File: src/rtl/add_scb_pkg.sv
// Shared types and defaults for the adder result scoreboard.
// scb_triple_t documents the {a, b, sum} layout at the default width.
package add_scb_pkg;

    localparam int SCB_WIDTH   = 8;
    localparam int SCB_DEPTH   = 4;
    localparam int SCB_CNT_W   = 16;
    localparam int SCB_NUM_TXN = 25;

    typedef enum logic [1:0] {
        IDLE   = 2'd0,
        CHECK  = 2'd1,
        UPDATE = 2'd2,
        DONE   = 2'd3
    } scb_state_e;

    typedef struct packed {
        logic [SCB_WIDTH-1:0] a;
        logic [SCB_WIDTH-1:0] b;
        logic [SCB_WIDTH-1:0] sum;
    } scb_triple_t;

endpackage

File: src/rtl/add_scb_fifo.sv
// Synchronous FIFO with a ptr+1-bit occupancy count; head is the oldest entry.
// Push when full and pop when empty are ignored.
module add_scb_fifo #(
    parameter int DW    = 24,
    parameter int DEPTH = 4
) (
    input  logic          clk,
    input  logic          rst,
    input  logic          push,
    input  logic          pop,
    input  logic [DW-1:0] din,
    output logic          full,
    output logic          empty,
    output logic [DW-1:0] head
);

    localparam int PW = $clog2(DEPTH);

    logic [DW-1:0] mem [DEPTH];
    logic [PW-1:0] wr_ptr, rd_ptr;
    logic [PW:0]   count;
    logic          push_ok, pop_ok;

    assign full    = (count == (PW+1)'(DEPTH));
    assign empty   = (count == '0);
    assign push_ok = push && !full;
    assign pop_ok  = pop && !empty;
    assign head    = mem[rd_ptr];

    // Storage carries no reset; only the pointers and count define validity.
    always_ff @(posedge clk) begin
        if (push_ok) mem[wr_ptr] <= din;
    end

    always_ff @(posedge clk) begin
        if (rst) begin
            wr_ptr <= '0;
            rd_ptr <= '0;
            count  <= '0;
        end else begin
            if (push_ok) wr_ptr <= wr_ptr + 1'b1;
            if (pop_ok)  rd_ptr <= rd_ptr + 1'b1;
            case ({push_ok, pop_ok})
                2'b10:   count <= count + 1'b1;
                2'b01:   count <= count - 1'b1;
                default: count <= count;
            endcase
        end
    end

endmodule

File: src/rtl/add_result_scoreboard.sv
// Checks {a, b, sum} triples from the adder stage: sum must equal (a+b) mod 2^WIDTH.
// Define ADD_SCB_FIRST_FAIL_CAPTURE_EN to add the first-failure capture ports.
module add_result_scoreboard
    import add_scb_pkg::*;
#(
    parameter int WIDTH   = SCB_WIDTH,
    parameter int DEPTH   = SCB_DEPTH,
    parameter int CNT_W   = SCB_CNT_W,
    parameter int NUM_TXN = SCB_NUM_TXN
) (
    input  logic             clk,
    input  logic             rst,
    input  logic             in_valid,
    output logic             in_ready,
    input  logic [WIDTH-1:0] in_a,
    input  logic [WIDTH-1:0] in_b,
    input  logic [WIDTH-1:0] in_sum,
    output logic [CNT_W-1:0] pass_cnt,
    output logic [CNT_W-1:0] fail_cnt,
    output logic             err,
    output logic             done
`ifdef ADD_SCB_FIRST_FAIL_CAPTURE_EN
    ,
    output logic [WIDTH-1:0] fail_a,
    output logic [WIDTH-1:0] fail_b,
    output logic [WIDTH-1:0] fail_sum,
    output logic [WIDTH-1:0] fail_exp
`endif
);

    typedef struct packed {
        logic [WIDTH-1:0] a;
        logic [WIDTH-1:0] b;
        logic [WIDTH-1:0] sum;
    } trip_t;

    scb_state_e       state, state_nxt;
    trip_t            in_trip, head;
    logic             fifo_full, fifo_empty, push, pop;
    logic [CNT_W-1:0] chk_cnt, chk_inc;
    logic [WIDTH-1:0] exp_q, sum_q;
    logic             match;
`ifdef ADD_SCB_FIRST_FAIL_CAPTURE_EN
    logic [WIDTH-1:0] a_q, b_q;
`endif

    function automatic logic [CNT_W-1:0] sat_inc(input logic [CNT_W-1:0] v);
        return (&v) ? v : v + 1'b1;
    endfunction

    assign in_trip  = '{a: in_a, b: in_b, sum: in_sum};
    assign done     = (state == DONE);
    // No bypass: a pop in the same cycle does not free a slot for this push.
    assign in_ready = !fifo_full && !done && !rst;
    assign push     = in_valid && in_ready;
    assign chk_inc  = sat_inc(chk_cnt);
    assign match    = (sum_q == exp_q);

    add_scb_fifo #(
        .DW    ($bits(trip_t)),
        .DEPTH (DEPTH)
    ) u_fifo (
        .clk   (clk),
        .rst   (rst),
        .push  (push),
        .pop   (pop),
        .din   (in_trip),
        .full  (fifo_full),
        .empty (fifo_empty),
        .head  (head)
    );

    always_comb begin
        state_nxt = state;
        pop       = 1'b0;
        case (state)
            IDLE:   if (!fifo_empty) state_nxt = CHECK;
            CHECK: begin
                pop       = 1'b1;
                state_nxt = UPDATE;
            end
            UPDATE: begin
                if (chk_inc == CNT_W'(NUM_TXN)) state_nxt = DONE;
                else if (!fifo_empty)           state_nxt = CHECK;
                else                            state_nxt = IDLE;
            end
            DONE:    state_nxt = DONE;
            default: state_nxt = IDLE;
        endcase
    end

    always_ff @(posedge clk) begin
        if (rst) begin
            state    <= IDLE;
            pass_cnt <= '0;
            fail_cnt <= '0;
            chk_cnt  <= '0;
            err      <= 1'b0;
            exp_q    <= '0;
            sum_q    <= '0;
`ifdef ADD_SCB_FIRST_FAIL_CAPTURE_EN
            a_q      <= '0;
            b_q      <= '0;
            fail_a   <= '0;
            fail_b   <= '0;
            fail_sum <= '0;
            fail_exp <= '0;
`endif
        end else begin
            state <= state_nxt;
            if (state == CHECK) begin
                // Carry out of the add is discarded by the WIDTH-bit target.
                exp_q <= head.a + head.b;
                sum_q <= head.sum;
`ifdef ADD_SCB_FIRST_FAIL_CAPTURE_EN
                a_q   <= head.a;
                b_q   <= head.b;
`endif
            end
            if (state == UPDATE) begin
                chk_cnt <= chk_inc;
                if (match) begin
                    pass_cnt <= sat_inc(pass_cnt);
                end else begin
                    fail_cnt <= sat_inc(fail_cnt);
                    err      <= 1'b1;
`ifdef ADD_SCB_FIRST_FAIL_CAPTURE_EN
                    if (!err) begin
                        fail_a   <= a_q;
                        fail_b   <= b_q;
                        fail_sum <= sum_q;
                        fail_exp <= exp_q;
                    end
`endif
                end
            end
        end
    end

endmodule

File: config.mk
export PLATFORM = asap7
export DESIGN_NAME = add_result_scoreboard
export DESIGN_NICKNAME = d
export VERILOG_FILES = /design/src/rtl/add_scb_pkg.sv /design/src/rtl/add_scb_fifo.sv /design/src/rtl/add_result_scoreboard.sv
export SDC_FILE = /design/constraint.sdc
export NUM_CORES = 1
export LEC_CHECK = 0
export BUFFER_PORTS_ARGS = -buffer_cell BUFx4_ASAP7_75t_R
export CAP_MARGIN = 20
export CELL_PAD_IN_SITES_DETAIL_PLACEMENT = 1
export CELL_PAD_IN_SITES_GLOBAL_PLACEMENT = 1
export CORE_MARGIN = 3
export CORE_UTILIZATION = 29
export CORNER = TC
export CTS_CLUSTER_DIAMETER = 40
export DETAILED_ROUTE_END_ITERATION = 10
export PLACE_DENSITY = 0.66
export SLEW_MARGIN = 20
export SYNTH_ARGS = -nofsm -noshare
export SYNTH_HDL_FRONTEND = slang
export SYNTH_HIERARCHICAL = 1
export SYNTH_MINIMUM_KEEP_SIZE = 0
export SYNTH_SLANG_ARGS = --single-unit
File: constraint.sdc
# times in ps, capacitances in fF
create_clock -name clk -period 670 [get_ports clk]
set_input_delay 134 -clock clk [delete_from_list [all_inputs] [get_ports clk]]
set_output_delay 134 -clock clk [all_outputs]
set_load 2 [all_outputs]
File: asap7_excerpts/config.mk
# Excerpt of asap7/config.mk
# A value set with ?= is a default, which the design's own settings replace.
export DONT_USE_CELLS          = *x1p*_ASAP7* *xp*_ASAP7*
export DONT_USE_CELLS          += SDF* ICG*
export IO_PLACER_H             ?= M4
export IO_PLACER_V             ?= M5
export PLACE_DENSITY ?= 0.60
export MIN_ROUTING_LAYER       ?= M2
export MIN_CLK_ROUTING_LAYER   ?= M4
export MAX_ROUTING_LAYER       ?= M7
File: asap7_excerpts/tech.lef
# Excerpt of asap7/lef/asap7_tech_1x_201209.lef
LAYER M1
  TYPE ROUTING ;
  DIRECTION VERTICAL ;
  PITCH 0.036 ;
  WIDTH 0.018 ;
END M1
LAYER M2
  TYPE ROUTING ;
  DIRECTION HORIZONTAL ;
  WIDTH 0.018 ;
  PITCH 0.045 0.036 ;
END M2
LAYER M3
  TYPE ROUTING ;
  DIRECTION VERTICAL ;
  PITCH 0.036 ;
  WIDTH 0.018 ;
END M3
LAYER M4
  TYPE ROUTING ;
  DIRECTION HORIZONTAL ;
  PITCH 0.048 ;
  WIDTH 0.024 ;
END M4
LAYER M5
  TYPE ROUTING ;
  DIRECTION VERTICAL ;
  PITCH 0.048 ;
  WIDTH 0.024 ;
END M5
LAYER M6
  TYPE ROUTING ;
  DIRECTION HORIZONTAL ;
  PITCH 0.064 ;
  WIDTH 0.032 ;
END M6
LAYER M7
  TYPE ROUTING ;
  DIRECTION VERTICAL ;
  PITCH 0.064 ;
  WIDTH 0.032 ;
  TYPE ROUTING ;
  DIRECTION VERTICAL ;
END M7
# Excerpt of asap7/lef/asap7sc7p5t_28_R_1x_220121a.lef
SITE asap7sc7p5t
  CLASS CORE ;
  SIZE 0.054 BY 0.270 ;
END asap7sc7p5t
File: asap7_excerpts/setRC.tcl
# Excerpt of asap7/setRC.tcl
# Resistance in kohm and capacitance in fF, per um of wire. Final timing uses extracted values instead.
set_layer_rc -layer M2 -resistance 4.62311E-02 -capacitance 1.84542E-01
set_layer_rc -layer M3 -resistance 3.63251E-02 -capacitance 1.53955E-01
set_layer_rc -layer M4 -resistance 2.03083E-02 -capacitance 1.89434E-01
set_layer_rc -layer M5 -resistance 1.93005E-02 -capacitance 1.71593E-01
set_layer_rc -layer M6 -resistance 1.18619E-02 -capacitance 1.76146E-01
set_layer_rc -layer M7 -resistance 1.25311E-02 -capacitance 1.47030E-01
set_wire_rc -signal -resistance 3.23151E-02 -capacitance 1.73323E-01
set_wire_rc -clock -resistance 5.13971E-02 -capacitance 1.44549E-01
File: asap7_excerpts/cells.lib
/* Excerpt of the cell library that the flow read, with its values unchanged. It holds, for a
   selection of cell families, the type with the most total area after synthesis (run 1). It also
   covers part of the worst setup path after synthesis (run 1). Delay tables are given for some arcs
   of that path, cut to the rows and columns near its slews and loads. Of an arc's conditions, only
   those that set its delay on the path are kept. Units and nominal conditions, the same in each
   file, are given once. Other cells, attributes and tables are omitted. */
/* asap7/lib/NLDM/asap7sc7p5t_AO_RVT_TT_nldm_211120.lib.gz */
library (asap7sc7p5t_AO_RVT_TT_nldm_211120) {
  delay_model : table_lookup;
  capacitive_load_unit (1,ff);
  leakage_power_unit : "1pW";
  time_unit : "1ps";
  voltage_unit : "1V";
  input_threshold_pct_fall : 50;
  input_threshold_pct_rise : 50;
  nom_temperature : 25;
  nom_voltage : 0.7;
  output_threshold_pct_fall : 50;
  output_threshold_pct_rise : 50;
  slew_lower_threshold_pct_fall : 10;
  slew_lower_threshold_pct_rise : 10;
  slew_upper_threshold_pct_fall : 90;
  slew_upper_threshold_pct_rise : 90;
  operating_conditions (PVT_0P7V_25C) {
    process : 1;
    temperature : 25;
    voltage : 0.7;
  }
  cell (AO21x1_ASAP7_75t_R) {
    area : 0.08748;
    leakage_power () {
      value : 121.333;
    }
    pin (Y) {
      direction : output;
      function : "(A1 * A2) + (B)";
    }
    pin (A1) {
      direction : input;
      capacitance : 0.556025;
    }
    pin (A2) {
      direction : input;
      capacitance : 0.57002;
    }
    pin (B) {
      direction : input;
      capacitance : 0.570737;
    }
  }
}
/* asap7/lib/NLDM/asap7sc7p5t_INVBUF_RVT_TT_nldm_220122.lib.gz */
library (asap7sc7p5t_INVBUF_RVT_TT_nldm_211120) {
  lu_table_template (delay_template_7x7_x1) {
    variable_1 : input_net_transition;
    variable_2 : total_output_net_capacitance;
  }
  cell (INVx1_ASAP7_75t_R) {
    area : 0.04374;
    pin (Y) {
      direction : output;
      function : "!A";
      timing () {
        related_pin : "A";
        timing_sense : negative_unate;
        timing_type : combinational;
        cell_fall (delay_template_7x7_x1) {
          index_1 ("10, 20, 40, 80");
          index_2 ("0.72, 1.44, 2.88, 5.76");
          values ( \
            "7.71302, 10.1596, 14.8368, 24.1492", \
            "10.1061, 13.3743, 18.4017, 27.697", \
            "13.269, 17.8226, 24.5832, 35.049", \
            "17.3575, 23.7179, 33.1966, 47.1425" \
          );
        }
      }
    }
    pin (A) {
      direction : input;
      capacitance : 0.619928;
    }
  }
}
/* asap7/lib/NLDM/asap7sc7p5t_OA_RVT_TT_nldm_211120.lib.gz */
library (asap7sc7p5t_OA_RVT_TT_nldm_211120) {
  lu_table_template (delay_template_7x7_x1) {
    variable_1 : input_net_transition;
    variable_2 : total_output_net_capacitance;
  }
  cell (OA211x2_ASAP7_75t_R) {
    area : 0.11664;
    pin (Y) {
      direction : output;
      function : "(A1 * B * C) + (A2 * B * C)";
      timing () {
        related_pin : "A2";
        timing_sense : positive_unate;
        timing_type : combinational;
        cell_fall (delay_template_7x7_x1) {
          index_1 ("10, 20, 40, 80");
          index_2 ("1.44, 2.88, 5.76");
          values ( \
            "32.887, 36.8456, 43.1907", \
            "35.7935, 39.7477, 46.1009", \
            "42.454, 46.3592, 52.7151", \
            "53.2941, 57.3994, 63.9327" \
          );
        }
      }
    }
    pin (A1) {
      direction : input;
      capacitance : 0.488092;
    }
    pin (A2) {
      direction : input;
      capacitance : 0.516908;
    }
    pin (B) {
      direction : input;
      capacitance : 0.393812;
    }
    pin (C) {
      direction : input;
      capacitance : 0.404454;
    }
  }
}
/* asap7/lib/NLDM/asap7sc7p5t_SEQ_RVT_TT_nldm_220123.lib */
library (asap7sc7p5t_SEQ_RVT_TT_nldm_220123) {
  cell (DFFHQNx1_ASAP7_75t_R) {
    area : 0.2916;
    leakage_power () {
      value : 229.737;
    }
    pin (QN) {
      direction : output;
      function : "IQN";
    }
    pin (CLK) {
      direction : input;
      capacitance : 0.474736;
    }
    pin (D) {
      direction : input;
      capacitance : 0.558822;
    }
    ff (IQN,IQNN) {
      clocked_on : "CLK";
      next_state : "!D";
    }
  }
}
/* asap7/lib/NLDM/asap7sc7p5t_SIMPLE_RVT_TT_nldm_211120.lib.gz */
library (asap7sc7p5t_SIMPLE_RVT_TT_nldm_211120) {
  lu_table_template (delay_template_7x7_x1) {
    variable_1 : input_net_transition;
    variable_2 : total_output_net_capacitance;
  }
  cell (AND2x2_ASAP7_75t_R) {
    area : 0.08748;
    pin (Y) {
      direction : output;
      function : "(A * B)";
      timing () {
        related_pin : "A";
        timing_sense : positive_unate;
        timing_type : combinational;
        cell_fall (delay_template_7x7_x1) {
          index_1 ("10, 20");
          index_2 ("1.44, 2.88, 5.76");
          values ( \
            "21.725, 24.9537, 30.1952", \
            "25.4196, 28.5315, 33.8085" \
          );
        }
      }
    }
    pin (A) {
      direction : input;
      capacitance : 0.483326;
    }
    pin (B) {
      direction : input;
      capacitance : 0.526322;
    }
  }
  cell (FAx1_ASAP7_75t_R) {
    area : 0.20412;
    pin (CON) {
      direction : output;
      function : "(!A * !B) + (!A * !CI) + (!B * !CI)";
      timing () {
        related_pin : "CI";
        timing_sense : negative_unate;
        timing_type : combinational;
        when : "(!A * B)";
        cell_rise (delay_template_7x7_x1) {
          index_1 ("5, 10, 20");
          index_2 ("0.72, 1.44, 2.88");
          values ( \
            "18.5292, 24.3588, 35.7799", \
            "20.0723, 25.8776, 37.3081", \
            "23.0903, 28.9828, 40.3977" \
          );
        }
      }
    }
    pin (SN) {
      direction : output;
      function : "(A * B * !CI) + (A * !B * CI) + (!A * B * CI) + (!A * !B * !CI)";
    }
    pin (A) {
      direction : input;
      capacitance : 1.82696;
    }
    pin (B) {
      direction : input;
      capacitance : 1.99671;
    }
    pin (CI) {
      direction : input;
      capacitance : 1.49446;
    }
  }
  cell (NAND2x1_ASAP7_75t_R) {
    area : 0.08748;
    leakage_power () {
      value : 91.2355;
    }
    pin (Y) {
      direction : output;
      function : "(!A) + (!B)";
    }
    pin (A) {
      direction : input;
      capacitance : 0.990183;
    }
    pin (B) {
      direction : input;
      capacitance : 0.990331;
    }
  }
}
Cells and area after synthesis (run 1), for the excerpt's cell types
cells by type
  library cell                   number  total area (µm²)
  DFFHQNx1                       172     50.155
  NAND2x1                        77      6.736
  AO21x1                         71      6.211
  INVx1                          137     5.992
  OA211x2                        50      5.832
  AND2x2                         17      1.487
  FAx1                           4       0.816
  types not in the excerpt (34)  429     45.329
  total                          957     122.559

Worst setup path after synthesis (run 1), arc by arc
OpenSTA, ideal clock, no wires.

start of the path
  kind = flip-flop to flip-flop
  clock arrival at the launching flip-flop = 0.0 ps

arcs
  library cell  arc      edges       slew at the input (ps)  output load (fF)  arc delay (ps)
  DFFHQNx1      CLK->QN  rise->fall  0.0                     0.53              42.3
  BUFx2         A->Y     fall->fall  17.1                    3.30              26.6
  BUFx3         A->Y     fall->fall  15.8                    8.08              29.1
  BUFx2         A->Y     fall->fall  22.6                    5.17              31.8
  OA211x2       A2->Y    fall->fall  21.9                    0.57              34.0
  AO21x1        B->Y     fall->fall  12.6                    1.39              25.6
  AND2x2        A->Y     fall->fall  14.4                    1.58              23.6
  MAJx2         C->Y     fall->fall  10.5                    0.96              27.7
  MAJx2         C->Y     fall->fall  10.7                    1.49              29.1
  FAx1          CI->CON  fall->rise  12.5                    0.62              20.0
  INVx1         A->Y     rise->fall  33.2                    1.49              16.5
  FAx1          CI->CON  fall->rise  18.1                    2.11              33.7
  INVx1         A->Y     rise->fall  56.5                    0.96              16.7
  MAJx2         C->Y     fall->fall  18.8                    0.96              30.1
  MAJx2         C->Y     fall->fall  10.7                    0.97              27.8
  XNOR2x2       A->Y     fall->rise  10.7                    0.52              28.3
  OA211x2       A2->Y    rise->rise  8.7                     0.56              24.1

end of the path
  arrival time = 466.9 ps
  required time = 649.9 ps
  path slack = 183.0 ps

==> impl_metrics.tcl, run 1 <==
set metrics [dict create \
    grt-ovfl-total 0 \
    sw_frac_of_total_pct 27.00 \
    antennaDiodeCount 0 \
    pin_count 62 \
    worstPathArrival_ps 596 \
    nets 1020 \
    rows 75 \
    status "complete, no violations" \
    worst_slew_pin_slew_ps 138.5 \
    max_freq_mhz 1935 \
    drt_iter0_markers 168 \
    grt_max_degree 54 \
    relSlewSlack_pct 56.72 \
    seqPwrFrac_pct 44.7 \
    syn_area_sq_um 122.6 \
    ctsResizeCount 0 \
    syn_nets 988 \
    route.m4.wl_microns 156 \
    max-clock-path-buffers 2 \
    die_width_microns 26.56 \
    wirelength_microns 2515 \
    hp-class "reg2reg" \
    ys_ff_latch 172 \
    internal_power_mw 0.6696 \
    drv_cap 0 \
    io_buffers 61 \
    clock-sinks 172 \
    vias 7841 \
    async_flop_share_pct 0 \
    startpoint_type "flip-flop" \
    yosys.area.top_type "DFFHQNx1" \
    pwr-share-comb_pct 20.6 \
    synthTopCellsByArea "DFFHQNx1, NAND2x1, AO21x1" \
    period_needed_ps 516.8 \
    first_global_vias 7504 \
    peakVddDrop_mv 2.117 \
    path_delay_family "adder cells" \
    wl_per_cell_microns 2.183 \
    syn2layout_area_growth_pct 11.16 \
    dp_hpwl_microns 1730 \
    nFillCells 2289 \
    synth_top_area_share_pct 40.92 \
    setup_viol 0 \
    rsz0062_at_grt "no" \
    tns_ps 0 \
    synthTopCellsByCount "DFFHQNx1, INVx1, NAND2x1, AO21x1, AND3x1" \
    synth.most_common_cell "DFFHQNx1" \
    synth-main-ff-cell "DFFHQNx1" \
    dr.pass1.iters 4 \
    cpMostUsedCell "MAJx2" \
    path_clk_slew_ps 20 \
    reg2regPathDepth 13 \
    ys_seq_area_share_pct 40.92 \
    clockRootBuffer "BUFx4" \
    yosysUniqueCellTypes 41 \
    clockPowerShare_pct 34.7 \
    power.density_nw_per_um2 6734 \
    grt_usage_pct 4.336 \
    start_util_pct 29.49 \
    hold_viol 0 \
    ctsHoldBuffers 0 \
    ant_nets 0 \
    coreArea_sq_um 415.5 \
    avgSynthCellArea_sq_um 0.1281 \
    layout-drive-gt1-share_pct 31.24 \
    required_ps 749 \
    drv_slew 0 \
    post-route-util_pct 32.79 \
    wl_m2_microns 1116 \
    finalCritPeriodShare_pct 77.14 \
    ff2ff_setup_slack_ps 153 \
    wl_m3_microns 1187 \
    path_cells "OA211x2 -> AO21x1 -> AND2x2 -> MAJx2 -> MAJx2 -> FAx1 -> INVx1 -> FAx1 -> INVx1 -> MAJx2 -> MAJx2 -> XNOR2x2 -> OA211x2" \
    numCtsBuffers 17 \
    max_stage_delay_ps 124 \
    synth_cells 957 \
    p_total_mw 0.9174 \
    yosys_warnings 33 \
    cp_slowest_cell "DFFHQNx3" \
    drc 0 \
    htree_levels 4 \
    whs_endpoint "err" \
    switchingPower_mw 0.2477 \
    path_max_fanout 42 \
    worstSkewPairLatency_ps 90 \
    reg2reg_to "exp_q[7]" \
    die_area_sq_um 705.3 \
    power_leakage_nw 126.3 \
    cts_setup_buffers 0 \
    path_class "reg2reg" \
    gp_congestion 0.5285 \
    min_from "err" \
    grt_pass1_wl_microns 3938 \
    vias_per_cell 6.806 \
    crit_path_end_kind "flip-flop" \
    fin_skew_ps 7.126 \
    tritoncts "done" \
    critPathBufInv 2 \
    hold_depth 1 \
    die_h_microns 26.56 \
]
-- routing by layer --
metal | vias up | track usage (%) | share of wire (%)
M1 | 3226 | - | -
M2 | 4353 | 9.817 | 44
M5 | 0 | 1.039 | 2.1
M4 | 53 | 1.836 | 6.2
M3 | 209 | 8.395 | 47
M7 | - | 0 | 0
M6 | 0 | 0 | 0
-- cell families after synthesis --
family / synth area share, %
AO/OA/AOI/OAI: 20.52
XOR/XNOR: 4.604
adder cells (fa/ha/maj): 1.094
buffers and inverters: 10.25
flip-flops: 40.92
AND/OR/NAND/NOR: 22.60
-- worst max-delay path by stage --
stage	startpoint	end	slack, ps	cells after the start
6_report	flip-flop	exp_q[7]	153	13
5_1_grt	flip-flop	exp_q[7]	132	13
4_1_cts	flip-flop	exp_q[7]	157	13
3_5_place_dp	flip-flop	exp_q[7]	153	13
3_3_place_gp	flip-flop	exp_q[7]	157	13
2_1_floorplan	flip-flop	exp_q[7]	183	16
-- cell type report --
type	instances	area, sq um	area share, %
Timing Repair Buffer	73	7.975	5.854
Clock buffer	21	5.118	3.756
Tap cell	150	4.374	3.211
Clock inverter	11	2.639	1.937
Inverter	139	6.109	4.484
Multi-Input combinational cell	586	59.84	43.92
Sequential cell	172	50.18	36.84
-- power groups by stage --
stage | Sequential [mW] | Clock (mW) | Combinational, mW
3_3_place_gp | 0.422 | 0 | 0.187
6_report | 0.410 | 0.318 | 0.189
2_1_floorplan | 0.417 | 0 | 0.172
5_1_grt | 0.412 | 0.332 | 0.200
3_5_place_dp | 0.422 | 0 | 0.188
4_1_cts | 0.410 | 0.322 | 0.189
-- state kept, by name, summed over array words and instances, names as in the netlist, named ones only --
signal	count
state	2
sum_q	8
u_fifo/rd_ptr	2
u_fifo/mem	96
u_fifo/wr_ptr	2
fail_cnt	16
pass_cnt	16
err	1
u_fifo/count	3
exp_q	8
chk_cnt	16
-- worst reg2reg max path, stage by stage (launching register included) --
cell and delay [ps]:
DFFHQNx3 124, OA211x2 67, AO21x1 27, AND2x2 25, MAJx2 28, MAJx2 29, FAx1 22, INVx1 18
FAx1 37, INVx1 18, MAJx2 31, MAJx2 28, XNOR2x2 28, OA211x2 24
-- cells in the final DEF, fill, tap and decap left out, types with 3 or more instances in the layout --
master,synthesis,routed
DFFHQNx1,172,171
INVx1,137,137
NAND2x1,77,77
AO21x1,71,71
AND3x1,70,70
BUFx4,0,62
NOR2x1,56,56
AO21x2,53,53
OA211x2,50,50
OR3x1,35,35
OA21x2,31,31
XNOR2x2,29,29
AND2x2,17,17
OAI21x1,17,17
OR4x1,16,16
BUFx10,0,16
AOI21x1,11,11
BUFx3,7,8
OR2x2,7,7
OR5x1,6,6
MAJx2,4,4
AND5x1,4,4
XOR2x2,4,4
AO221x1,4,4
FAx1,4,4
BUFx24,0,4
CKINVDCx5p33,0,4
OR4x2,3,3
INVx8,0,3
NAND2x2,3,3
-- metrics by stage --
step                hold WS, ps  std cells  setup WS, ps  instance area, sq um
floorplan                 52.31        957         183.0                 122.6
global placement          53.79       1116         156.7                 127.4
detailed placement        55.01       1116         153.0                 127.4
CTS                       54.89       1148         156.6                 135.2
global route              57.76       1152         132.3                 136.2
finish                    54.60       1152         153.2                 136.2
(Power assumes the default switching activity.)
==> run 2: changes to the inputs <==
Settings changed: PLACE_DENSITY 0.66 to 0.68.
Clock period 670 ps to 444 ps, I/O delays scaled along.
==> run 2 against run 1 <==
Clock skew grew 0.65 ps. Register-to-register slack lost 140 ps. Final cell count grew 1.6%. Critical path type unchanged. Worst setup slack worse by 140 ps. Via count is 0.43% higher. Global-route usage about the same. Hold slack lost 24 ps. First-iteration DRC count is 8.9% lower. Critical path depth increased by 2. Die area unchanged.
==> impl_metrics.tcl, run 2 (synthesis results as in run 1) <==
set metrics [dict create \
    nFillCells 2267 \
    crit_path_end_kind "flip-flop" \
    antennaDiodeCount 0 \
    top_register "u_fifo/mem" \
    gp_congestion 0.5336 \
    coreArea_sq_um 415.5 \
    finalCritPeriodShare_pct 97.56 \
    clock-sinks 172 \
    start_util_pct 29.49 \
    setup_viol 0 \
    most-common-layout-cells "DFFHQNx1, INVx1, NAND2x1" \
    worstSkewPairLatency_ps 89 \
    hold_viol 0 \
    status "complete, no violations" \
    nets 1039 \
    period_needed_ps 433.2 \
    min_from "in_sum[0]" \
    numCtsBuffers 17 \
    dr.pass1.iters 4 \
    relSlewSlack_pct 47.26 \
    tritoncts "done" \
    startpoint_type "flip-flop" \
    hp-class "in2reg" \
    grt_pass1_wl_microns 3944 \
    peakVddDrop_mv 3.150 \
    reg2reg_to "exp_q[7]" \
    p_total_mw 1.336 \
    grt_max_degree 49 \
    worstPathArrival_ps 508 \
    rows 75 \
    ant_nets 0 \
    tns_ps 0 \
    holdWs_ps 30.25 \
    htree_levels 4 \
    wl_per_cell_microns 2.152 \
    drc 0 \
    rsz0062_at_grt "yes" \
    path_clk_slew_ps 18 \
    path_class "reg2reg" \
    power_leakage_nw 128.0 \
    max_freq_mhz 2309 \
    layout-drive-gt1-share_pct 32.52 \
    final_common_cell "DFFHQNx1" \
    die_h_microns 26.56 \
    vias_per_cell 6.725 \
    required_ps 519 \
    drt_iter0_markers 153 \
    ff2ff_setup_slack_ps 11 \
    pin_count 62 \
    largest_reg_flops 96 \
    fin_skew_ps 7.777 \
    max-clock-path-buffers 2 \
    drv_slew 0 \
    dp_hpwl_microns 1808 \
    die_width_microns 26.56 \
    wirelength_microns 2520 \
    grt-ovfl-total 0 \
    ctsHoldBuffers 0 \
    whs_endpoint "u_fifo/mem[3][0]" \
    first_global_vias 7552 \
    drv_cap 0 \
    syn2layout_area_growth_pct 10.90 \
    reg2regPathDepth 15 \
    power.density_nw_per_um2 9827 \
    hold_depth 2 \
    path_max_fanout 6 \
    die_area_sq_um 705.3 \
    worst_slew_pin_slew_ps 168.8 \
    io_buffers 61 \
    clockRootBuffer "BUFx4" \
    vias 7875 \
    grt_usage_pct 4.356 \
]
==> run 2: changes by cell type in the layout (fill, tap and decap cells not counted), moves of 3 or more <==
cell          change
BUFx3            +14
BUFx6f            +9
CKINVDCx5p33      -3
INVx5             +3
INVx8             -3
==> run 2: power breakdown <==
part / leakage [nW] / internal [mW] / switching [mW]
Clock: 8.38 / 0.242 / 0.184
Sequential: 38.4 / 0.573 / 0.0485
Combinational: 81.2 / 0.174 / 0.114
==> run 2: per-stage QoR <==
step | util (%) | cell area, sq um | instances | setup WS [ps]
finish | 32.71 | 135.9 | 1171 | 10.82
global route | 32.71 | 135.9 | 1171 | -1.081
CTS | 32.60 | 135.5 | 1168 | 4.087
detailed placement | 31.11 | 129.3 | 1133 | -3.254
global placement | 31.11 | 129.3 | 1133 | -2.518
floorplan | - | 122.8 | 957 | -15.42
==> run 2: worst max path at each step <==
stage | cells after the start | end
after floorplan | 16 | exp_q[7]
after global placement | 13 | exp_q[7]
after detailed placement | 13 | exp_q[7]
after CTS | 14 | exp_q[7]
after global routing | 15 | exp_q[7]
final | 15 | exp_q[7]
==> run 2: worst max-delay path, stage by stage (launching register included) <==
cell and delay (ps):
DFFHQNx3 68, BUFx6f 23, BUFx6f 19, NAND2x1 8
OA211x2 34, AO21x1 28, MAJx2 30, MAJx2 28
FAx1 20, INVx1 17, FAx1 28, INVx1 13
MAJx2 27, MAJx2 26, XNOR2x2 28, OA211x2 24
==> run 2: final cells by class <==
type,instances,area (sq um),area share [%]
Timing Repair Buffer,92,9.462,6.962
Clock inverter,8,0.9914,0.7295
Sequential cell,172,50.18,36.92
Tap cell,150,4.374,3.218
Multi-Input combinational cell,586,59.84,44.02
Clock buffer,24,4.957,3.647
Inverter,139,6.109,4.495
==> run 2: metal layers <==
metal	wire length [microns]	track usage, %	part of all wire, %
M5	60	1.140	2.4
M4	175	1.885	6.9
M2	1113	10.13	44
M7	0	0	0
M3	1170	8.109	46
M6	0	0	0
==> run 2: what timing repair did <==
item	in CTS	in global routing
pin swaps	0	2
setup buffers	3	3
resized for setup	0	5
endpoints found under the setup margin	1	2
